### src/rtl/ajuste_ctrl.sv
// Time-of-day keeper with a button-driven adjust mode.
// Drives the blink divider and per-field display gates for the VGA clock.
module ajuste_ctrl #(
  parameter int unsigned HOUR_MAX = 23,
  parameter int unsigned MIN_MAX  = 59
) (
  input  logic       clk,
  input  logic       reset,
  input  logic       sec_tick,
  input  logic       btn_mode,
  input  logic       btn_up,
  input  logic       btn_down,
  input  logic       blink,
  output logic       blink_en,
  output logic       blink_rst,
  output logic [4:0] hours,
  output logic [5:0] minutes,
  output logic [5:0] seconds,
  output logic [1:0] adj_field,
  output logic       show_h,
  output logic       show_m,
  output logic       show_s
);

  typedef enum logic [1:0] {
    RUN   = 2'd0,
    SET_H = 2'd1,
    SET_M = 2'd2,
    SET_S = 2'd3
  } state_e;

  localparam logic [5:0] HMAX = 6'(HOUR_MAX);
  localparam logic [5:0] MMAX = 6'(MIN_MAX);

  state_e     state_q, state_d;
  logic [4:0] hours_q, hours_d;
  logic [5:0] min_q, min_d;
  logic [5:0] sec_q, sec_d;
  logic       mode_q, up_q, down_q;
  logic       blink_rst_q, blink_rst_d;
  logic       press_mode, press_up, press_down;
  logic       edit;

  // >= / > guards keep every field in range even from a bad value
  function automatic logic [5:0] inc_w(
    input logic [5:0] v,
    input logic [5:0] mx
  );
    return (v >= mx) ? 6'd0 : v + 6'd1;
  endfunction

  function automatic logic [5:0] dec_w(
    input logic [5:0] v,
    input logic [5:0] mx
  );
    return (v == 6'd0 || v > mx) ? mx : v - 6'd1;
  endfunction

  assign press_mode = btn_mode & ~mode_q;
  assign press_up   = btn_up & ~up_q;
  assign press_down = btn_down & ~down_q;
  assign edit = (state_q != RUN) & ~press_mode
              & (press_up ^ press_down);

  always_ff @(posedge clk or negedge reset) begin
    if (!reset) begin
      mode_q <= 1'b1;
      up_q   <= 1'b1;
      down_q <= 1'b1;
    end else begin
      mode_q <= btn_mode;
      up_q   <= btn_up;
      down_q <= btn_down;
    end
  end

  always_ff @(posedge clk or negedge reset) begin
    if (!reset) begin
      state_q     <= RUN;
      hours_q     <= '0;
      min_q       <= '0;
      sec_q       <= '0;
      blink_rst_q <= 1'b0;
    end else begin
      state_q     <= state_d;
      hours_q     <= hours_d;
      min_q       <= min_d;
      sec_q       <= sec_d;
      blink_rst_q <= blink_rst_d;
    end
  end

  always_comb begin
    state_d     = state_q;
    hours_d     = hours_q;
    min_d       = min_q;
    sec_d       = sec_q;
    blink_rst_d = 1'b0;
    if (press_mode) begin
      unique case (state_q)
        RUN:     state_d = SET_H;
        SET_H:   state_d = SET_M;
        SET_M:   state_d = SET_S;
        default: state_d = RUN;
      endcase
      blink_rst_d = 1'b1;
    end
    if (state_q == RUN) begin
      if (sec_tick) begin
        sec_d = inc_w(sec_q, MMAX);
        if (sec_q >= MMAX) begin
          min_d = inc_w(min_q, MMAX);
          if (min_q >= MMAX)
            hours_d = 5'(inc_w({1'b0, hours_q}, HMAX));
        end
      end
    end else if (edit) begin
      blink_rst_d = 1'b1;
      unique case (state_q)
        SET_H: hours_d = press_up
          ? 5'(inc_w({1'b0, hours_q}, HMAX))
          : 5'(dec_w({1'b0, hours_q}, HMAX));
        SET_M: min_d = press_up
          ? inc_w(min_q, MMAX) : dec_w(min_q, MMAX);
        default: sec_d = press_up
          ? inc_w(sec_q, MMAX) : dec_w(sec_q, MMAX);
      endcase
    end
  end

  assign hours     = hours_q;
  assign minutes   = min_q;
  assign seconds   = sec_q;
  assign adj_field = state_q;
  assign blink_en  = (state_q != RUN);
  assign blink_rst = blink_rst_q;
  assign show_h    = ~((state_q == SET_H) & blink);
  assign show_m    = ~((state_q == SET_M) & blink);
  assign show_s    = ~((state_q == SET_S) & blink);

endmodule

### config.mk
export PLATFORM = ihp-sg13g2
export DESIGN_NAME = ajuste_ctrl
export DESIGN_NICKNAME = d
export VERILOG_FILES = /design/src/rtl/ajuste_ctrl.sv
export SDC_FILE = /design/constraint.sdc
export NUM_CORES = 1
export LEC_CHECK = 0
export ABC_AREA = 0
export BUFFER_PORTS_ARGS = -buffer_cell sg13g2_buf_2
export CELL_PAD_IN_SITES_DETAIL_PLACEMENT = 0
export CELL_PAD_IN_SITES_GLOBAL_PLACEMENT = 1
export CORE_MARGIN = 20
export CORE_UTILIZATION = 31
export CTS_CLUSTER_SIZE = 4
export DETAILED_ROUTE_END_ITERATION = 10
export PLACE_DENSITY_LB_ADDON = 0.1
export SLEW_MARGIN = 0
export SYNTH_ARGS = -nofsm -noshare
export SYNTH_HDL_FRONTEND = slang
export SYNTH_SLANG_ARGS = --single-unit
### constraint.sdc
create_clock -name clk -period 1.85 [get_ports clk]
set_input_delay 0.185 -clock clk [delete_from_list [all_inputs] [get_ports clk]]
set_output_delay 0.185 -clock clk [all_outputs]
set_load 0.01 [all_outputs]
==> results.txt, run 1 <==
Post-Layout Cell Count -> 305
min Tclk post-route -> 1383 ps
IO Pins -> 31
highest-delay cell along the critical path -> nor2_1
Worst-Margin Slew -> 392.1 ps
Syn Std Cell Area -> 0.003380 mm^2
initial antenna violation count -> 0
CP Capture Type -> register
ratio of cells with drive above 1 in the final layout -> 12.79%
crit-path max cell delay -> 340 ps
GPL Wtd Cong -> 0.5100
Worst EP required -> 1920 ps
Post-Place Cells -> 299
Compound-Gate Fraction of Synth Area -> 22.59%
FF+latch count, synth -> 23
area of placed instances -> 0.003720 mm^2
Max Slew Vio Count -> 0
wirelength, routed -> 8.160 mm
wire per inst -> 26.75 um
max frequency -> 0.7231 GHz
grt ovf -> 0
period utilization -> 74.76%
critical path class -> reg2reg
syn_area_per_cell -> 13.05 um^2
largest cells by area after synthesis -> dfrbpq_1, o21ai_1, a21oi_1, nand2_1, nor2_1
Initial Utilization -> 33.02%
core area -> 0.01024 mm^2
vias in the first global route -> 1982
antenna cell count -> 0
multi-input logic area -> 0.002030 mm^2
PD cells -> 682.9 mW/mm^2
CTS Hold Bufs -> 0
CP max FO -> 8
type of the worst min-delay path -> in2reg
max-fanout violation count -> 0
Sum Neg Setup Slack -> 0 ps
fin area -> 0.003798 mm^2
dpl ws -> 433.8 ps
relative slew slack -> 84.36%
Metal4 Track Usage GR -> 0%
synthesized netlist cell count -> 259
sequential share of the synthesized area -> 33.34%
die height -> 144.4 um
postcts setup bufs -> 0
clk sinks -> 23
DRT antenna net count -> 0
1st-pass router iterations -> 4
crit path cell chain -> nor2_2 -> nor2_1 -> buf_8 -> buf_1 -> a21oi_1 -> or2_1 -> a22oi_1
WHS Path Cells -> 2
Max IR drop VDD -> 5.675 mV
worst-case reg-to-reg path depth -> 7
vias after detailed routing -> 1996
simple-gate share of the synthesized area -> 32.64%
clock skew -> 7.704 ps
row cnt -> 26
Total Routing Usage GR -> 5.377%
CTS tree -> done
largest net degree at the start of global routing -> 9
number of buffers added on ports -> 30
LEAKAGE -> 408.3 nW
CTS root buf -> buf_4
worst reg2reg endpoint -> minutes[3]
Metal2 usage -> 13.39%
WP buf/inv -> 2
Tapcells -> 0
Min-Delay Startpoint -> btn_down
syn nets -> 266
mux cell area share after synthesis -> 2.684%
cell taking the most area after synthesis -> dfrbpq_1
RSZ-0062 raised after global routing -> no
family with the most delay on the worst path -> simple AND/OR/NAND/NOR gates
Critical R2R Launch -> adj_field[0]
Hold Vio Cnt, Final -> 0
main combinational cell family by area after synthesis -> simple AND/OR/NAND/NOR gates
area grow syn2layout -> 12.35%
r2r setup slk -> 470 ps
Post-layout nets -> 313
total die area -> 0.02086 mm^2
first-pass GRT wire length -> 12.90 mm
endpoints failing setup -> 0
DIE WIDTH -> 144.4 um
Worst-Skew Late Latency -> 200 ps
clock-pin slew on the worst setup and hold paths -> 50 ps
PostCTS Resize Cnt -> 0
H-tree lvl count -> 2
GRT Metal3 Usage -> 8.673%
Reg area -> 0.001127 mm^2
status -> complete, no violations
xor and xnor area share after synthesis -> 2.147%
share of the synthesized area in the top cell type -> 33.34%
Hold Path End -> down_q
CTS Buf Count -> 5
dpl hpwl -> 6.262 mm
# DRC -> 0
final setup margin -> 467.0 ps
clk buf depth -> 2
initial drt markers -> 118
Worst setup SP type -> register
Synth cell types -> 30
CP Data Arrival Time -> 1450 ps
Via density -> 6.544
YS warnings -> 1
Fill cells -> 713
gr busiest metal -> Metal2
max-cap violations -> 0
## cell usage in the layout, fill, tap and decap left out
cell type  instances
a21oi_1           18
or2_1              5
and3_1             4
xor2_1             1
nand4_1            6
nor2_1            18
buf_1             25
and4_1             1
mux2_1             5
and2_1            10
or4_1              2
buf_2             31
nor4_1            10
a22oi_1           10
a221oi_1           4
o21ai_1           35
xnor2_1            4
inv_1             15
or3_1              3
nand2b_1           8
nand2_1           19
dfrbpq_1          23
buf_4              5
nand3_1           13
a21oi_2            1
nor2b_1            4
a21o_1             8
nor3_1            10
buf_8              1
nand3b_1           5
nor2_2             1
## final cells by class
cell class | count | share of cell area [%]
clock inverters | 1 | 0.1433
inverters | 14 | 2.007
clock buffers | 5 | 1.911
repair buffers | 57 | 12.80
flip-flops and latches | 23 | 29.67
multi-input cells | 205 | 53.46
## routing by layer
metal	vias up	wire, um
Metal5	-	0
Metal3	32	3858
Metal2	922	4181
Metal1	1042	-
Metal4	0	120
## stage by stage
| step | util (%) | total power, W | hold slack [ps] |
|---|---|---|---|
| 2_1_floorplan | - | 0.001911 | 235.8 |
| 3_3_place_gp | 36.33 | 0.002410 | 304.0 |
| 3_5_place_dp | 36.33 | 0.002384 | 306.3 |
| 4_1_cts | 37.10 | 0.002616 | 86.84 |
| 5_1_grt | 37.10 | 0.002796 | 85.64 |
| 6_report | 37.10 | 0.002593 | 93.46 |
## state kept, by name (all words and copies together) (netlist names)
name	cells
up_q	1
blink_rst	1
adj_field	2
hours	5
down_q	1
mode_q	1
minutes	6
seconds	6
## worst max-delay path by stage
stage | startpoint | endpoint | slack [ps] | cells after the start
6_report | adj_field[0] | minutes[3] | 470 | 7
5_1_grt | seconds[4] | hours[0] | 320 | 5
4_1_cts | adj_field[0] | minutes[3] | 440 | 7
3_5_place_dp | btn_up | minutes[4] | 430 | 7
3_3_place_gp | seconds[3] | hours[0] | 400 | 5
2_1_floorplan | btn_up | minutes[4] | 660 | 7
## power breakdown
part / switching, W / internal [W] / total (W)
logic: 0.000751 / 0.000540 / 0.00129
clock network: 0.000126 / 0.000102 / 0.000228
registers: 0.000155 / 0.000919 / 0.00107
## kinds of logic after synthesis
| logic type | after synthesis |
|---|---|
| AOI/OAI and AO/OA | 76 |
| muxes | 5 |
| DFF | 23 |
| and+or+nand+nor | 119 |
| xor gates and xnor gates | 5 |
| buffers and inverters | 31 |
## worst reg2reg max path: stages, from the launching register on
cell and delay [ps]:
dfrbpq_1 260, nor2_2 130, nor2_1 340, buf_8 180
buf_1 120, a21oi_1 50, or2_1 110, a22oi_1 80
## cell usage after synthesis, drive strengths merged
master and instances:
nor4 10, dfrbpq 23, nand4 6, xnor2 4, nand3 13, or4 2, or2 5, o21ai 35
inv 14, a22oi 10, nor3 10, xor2 1, nand3b 5, nand2 19, nor2b 4, nand2b 8
mux2 5, and4 1, and3 4, and2 10, or3 3, nor2 19, a221oi 4, a21o 8
buf 17, a21oi 19
Note: power is estimated with default switching activity, not from simulation.
==> run 2, diff against run 1 <==
clock period = 1.2 ns   (was 1.85 ns; I/O delays follow)
==> results.txt, run 2 (synthesized netlist as in run 1, its figures left out) <==
status -> complete, no violations
DIE WIDTH -> 144.4 um
# DRC -> 0
Reg area -> 0.001130 mm^2
CP Data Arrival Time -> 1190 ps
CP max FO -> 3
core area -> 0.01024 mm^2
Hold Vio Cnt, Final -> 0
CTS tree -> done
min Tclk post-route -> 1116 ps
initial antenna violation count -> 0
Worst EP required -> 1280 ps
CTS Buf Count -> 5
first-pass GRT wire length -> 13.20 mm
critical path class -> reg2reg
largest net degree at the start of global routing -> 9
Tapcells -> 0
Final Power -> 0.004255 W
dpl hpwl -> 6.604 mm
Post-Place Cells -> 335
CP Capture Type -> register
Routed Metal3 length -> 4.129 mm
wirelength, routed -> 8.347 mm
period utilization -> 93.00%
clk buf depth -> 2
crit path cell chain -> nand3_1 -> nor4_2 -> buf_2 -> nand2_1 -> a221oi_1 -> nand3b_1
Total Routing Usage GR -> 5.405%
Worst-Skew Late Latency -> 200 ps
GPL Wtd Cong -> 0.5107
Fill cells -> 699
endpoints failing setup -> 0
vias after detailed routing -> 2159
Max IR drop VDD -> 7.762 mV
initial drt markers -> 81
clock-pin slew on the worst setup and hold paths -> 50 ps
type of the worst min-delay path -> in2reg
Post-Layout Cell Count -> 347
max frequency -> 0.8960 GHz
family with the most delay on the worst path -> simple AND/OR/NAND/NOR gates
vias in the first global route -> 2142
multi-input logic area -> 0.002059 mm^2
fin area -> 0.004197 mm^2
area of placed instances -> 0.003984 mm^2
CTS root buf -> buf_4
Max Slew Vio Count -> 0
max-fanout violation count -> 0
Post-layout nets -> 355
clk sinks -> 23
DRT antenna net count -> 0
top sig layer -> Metal4
commonest non-fill, non-tap cell in the layout -> buf_1
number of buffers added on ports -> 30
LEAKAGE -> 385.9 nW
antenna cell count -> 0
Via density -> 6.222
WHS -> 39.04 ps
area grow syn2layout -> 24.15%
most frequent cells in the layout -> buf_1, buf_2, o21ai_1
highest-delay cell along the critical path -> dfrbpq_1
ratio of cells with drive above 1 in the final layout -> 16.71%
Initial Utilization -> 33.02%
clock skew -> 10.59 ps
die height -> 144.4 um
1st-pass router iterations -> 4
WP buf/inv -> 1
crit-path max cell delay -> 190 ps
Worst setup SP type -> register
PD cells -> 1014 mW/mm^2
total die area -> 0.02086 mm^2
WL Metal2 -> 4.063 mm
max-cap violations -> 0
wire per inst -> 24.05 um
relative slew slack -> 90.59%
RSZ-0062 raised after global routing -> yes
IO Pins -> 31
CTS Hold Bufs -> 0
grt ovf -> 0
H-tree lvl count -> 2
Worst-Margin Slew -> 236.1 ps
Sum Neg Setup Slack -> 0 ps
row cnt -> 26
Metal4 Wirelength -> 154 um
-- run 2: path summary, 6_finish.rpt --
path / start / end / slack [ps] / depth (start not counted)
max reg2reg: minutes[5] / hours[2] / 80 / 6
max in group asynchronous: reset / up_q / 720 / 2
min reg2reg: mode_q / adj_field[0] / 350 / 2
min in group asynchronous: reset / seconds[2] / 170 / 1
max: minutes[5] / hours[2] / 80 / 6
min: btn_up / up_q / 40 / 2
-- run 2: what timing repair did --
action / 4_1_cts / 5_1_grt
hold endpoints to repair: 0 / 0
pin swaps: 1 / 9
cloned: 0 / 0
setup buffers: 1 / 5
endpoints found under the setup margin: 3 / 16
resized for setup: 0 / 19
-- run 2: per-layer routing --
metal   global-route usage (%)  up-vias
Metal3                   9.666       34
Metal5                       0        -
Metal4                       0        0
Metal1                       -     1126
Metal2                   12.21      999
-- run 2: metrics by stage --
step | utilization, % | worst slack [ps]
floorplan | - | 19.43
global placement | 38.92 | -20.94
detailed placement | 38.92 | -37.05
CTS | 39.91 | 10.48
global route | 41.00 | -1.369
finish | 41.00 | 83.95
-- run 2: cell type report --
class                   count  area share [%]
flip-flops and latches     23           26.93
multi-input cells         205           49.07
repair buffers             99           20.32
clock buffers               5           1.729
inverters                  14           1.816
clock inverters             1          0.1297
-- run 2: where the power goes --
part           switching [W]  internal (W)
combinational        0.00132       0.00101
clock               0.000194      0.000157
sequential          0.000155       0.00142
==> run 3, diff against run 2 <==
CORE_UTILIZATION = 40   (was 31)
==> results.txt, run 3 (synthesized netlist as in run 1, its figures left out) <==
status -> complete, no violations
CP Capture Type -> register
DIE WIDTH -> 131.9 um
Pint -> 0.002510 W
Sw Ratio -> 39.31%
Via density -> 6.310
Initial Utilization -> 42.41%
endpoints failing setup -> 0
total die area -> 0.01740 mm^2
Reg power frac -> 37.8%
Psw -> 0.001625 W
H-tree lvl count -> 2
Metal4 Wirelength -> 285 um
DRT antenna net count -> 0
clock-pin slew on the worst setup and hold paths -> 50 ps
period utilization -> 94.13%
Tapcells -> 0
LEAKAGE -> 259.2 nW
vias after detailed routing -> 2120
# DRC -> 0
1st-pass router iterations -> 4
max-cap violations -> 0
row cnt -> 23
first-pass GRT wire length -> 12.90 mm
most frequent cells in the layout -> buf_1, buf_2, o21ai_1
max frequency -> 0.8853 GHz
clock skew -> 4.470 ps
Worst-Margin Slew -> 242.5 ps
CP max FO -> 7
dpl hpwl -> 6.299 mm
CTS tree -> done
clk sinks -> 23
Hold Vio Cnt, Final -> 0
CTS root buf -> buf_4
Worst EP required -> 1290 ps
core area -> 0.007971 mm^2
RSZ-0062 raised after global routing -> no
Fill cells -> 500
CP Data Arrival Time -> 1210 ps
clk buf depth -> 2
area grow syn2layout -> 20.29%
ratio of cells with drive above 1 in the final layout -> 15.48%
Routed Metal3 length -> 3.794 mm
Final Power -> 0.004135 W
min Tclk post-route -> 1130 ps
Total Routing Usage GR -> 6.482%
vias in the first global route -> 2137
Post-layout nets -> 344
WL Metal2 -> 3.944 mm
Worst setup SP type -> register
number of buffers added on ports -> 30
wirelength, routed -> 8.026 mm
CTS Buf Count -> 5
Max IR drop VDD -> 9.012 mV
initial drt markers -> 98
Comb pwr share -> 54.1%
Worst-Skew Late Latency -> 200 ps
part of the power in the clock network -> 8.1%
Max Slew Vio Count -> 0
WHS -> 40.23 ps
wire per inst -> 23.89 um
commonest non-fill, non-tap cell in the layout -> buf_1
GPL Wtd Cong -> 0.5047
antenna cell count -> 0
type of the worst min-delay path -> in2reg
largest net degree at the start of global routing -> 9
critical path class -> reg2reg
grt ovf -> 0
PD cells -> 1017 mW/mm^2
initial antenna violation count -> 0
Sum Neg Setup Slack -> 0 ps
CTS Hold Bufs -> 0
relative slew slack -> 90.33%
IO Pins -> 31
max-fanout violation count -> 0
die height -> 131.9 um
run 3: cell count changes in the layout (fill, tap and decap cells not counted), sizes merged:
| cell | delta |
|---|---|
| buf | -11 |
run 3: stage by stage:
stage          worst slack (ps)  util [%]  cell area, um^2  std cells
2_1_floorplan             19.43         -             3380        259
3_5_place_dp              35.17     49.37             3935        327
6_report                  70.45     51.01             4066        336
4_1_cts                   18.40     50.35             4013        333
3_3_place_gp              46.11     49.37             3935        327
5_1_grt                   8.002     51.01             4066        336
run 3: critical path, cell delays in order, from the launching register on:
cell and delay, ps:
dfrbpq_1 210, nor2_2 160, inv_1 110, buf_1 130
a221oi_1 170, nor2_1 60, nor3_1 100, a21o_1 90
run 3: repair_timing:
action                                  in CTS  in global routing
endpoints found under the setup margin       0                 16
resized for setup                            0                  6
setup buffers                                0                  3
hold endpoints to repair                     0                  0
run 3: power by group through the flow:
| stage | registers [W] | clock network, W | logic [W] |
|---|---|---|---|
| 2_1_floorplan | 0.00168 | 0 | 0.00127 |
| 3_3_place_gp | 0.00158 | 0 | 0.00222 |
| 3_5_place_dp | 0.00158 | 0 | 0.00221 |
| 4_1_cts | 0.00156 | 0.000348 | 0.00222 |
| 5_1_grt | 0.00159 | 0.000377 | 0.00247 |
| 6_report | 0.00156 | 0.000335 | 0.00224 |
run 3: layout make-up:
| type | count | area [um^2] | share of cell area [%] |
|---|---|---|---|
| flip-flops and latches | 23 | 1127 | 27.71 |
| repair buffers | 88 | 729.4 | 17.94 |
| clock buffers | 5 | 72.58 | 1.785 |
| inverters | 14 | 76.20 | 1.874 |
| clock inverters | 1 | 5.443 | 0.1339 |
| multi-input cells | 205 | 2056 | 50.56 |
run 3: path summary, 6_finish.rpt:
path	from	to	slack [ps]	depth (start not counted)
max	adj_field[0]	seconds[4]	70	7
min	btn_down	down_q	40	2
max reg2reg	adj_field[0]	seconds[4]	70	7
min reg2reg	hours[4]	hours[4]	390	2
max in group asynchronous	reset	hours[2]	720	2
min in group asynchronous	reset	seconds[2]	170	1
run 3: per-layer routing:
layer | share of wire [%] | GRT usage (%)
Metal5 | 0.025 | 0
Metal4 | 3.6 | 0.05400
Metal3 | 47 | 10.80
Metal2 | 49 | 15.66
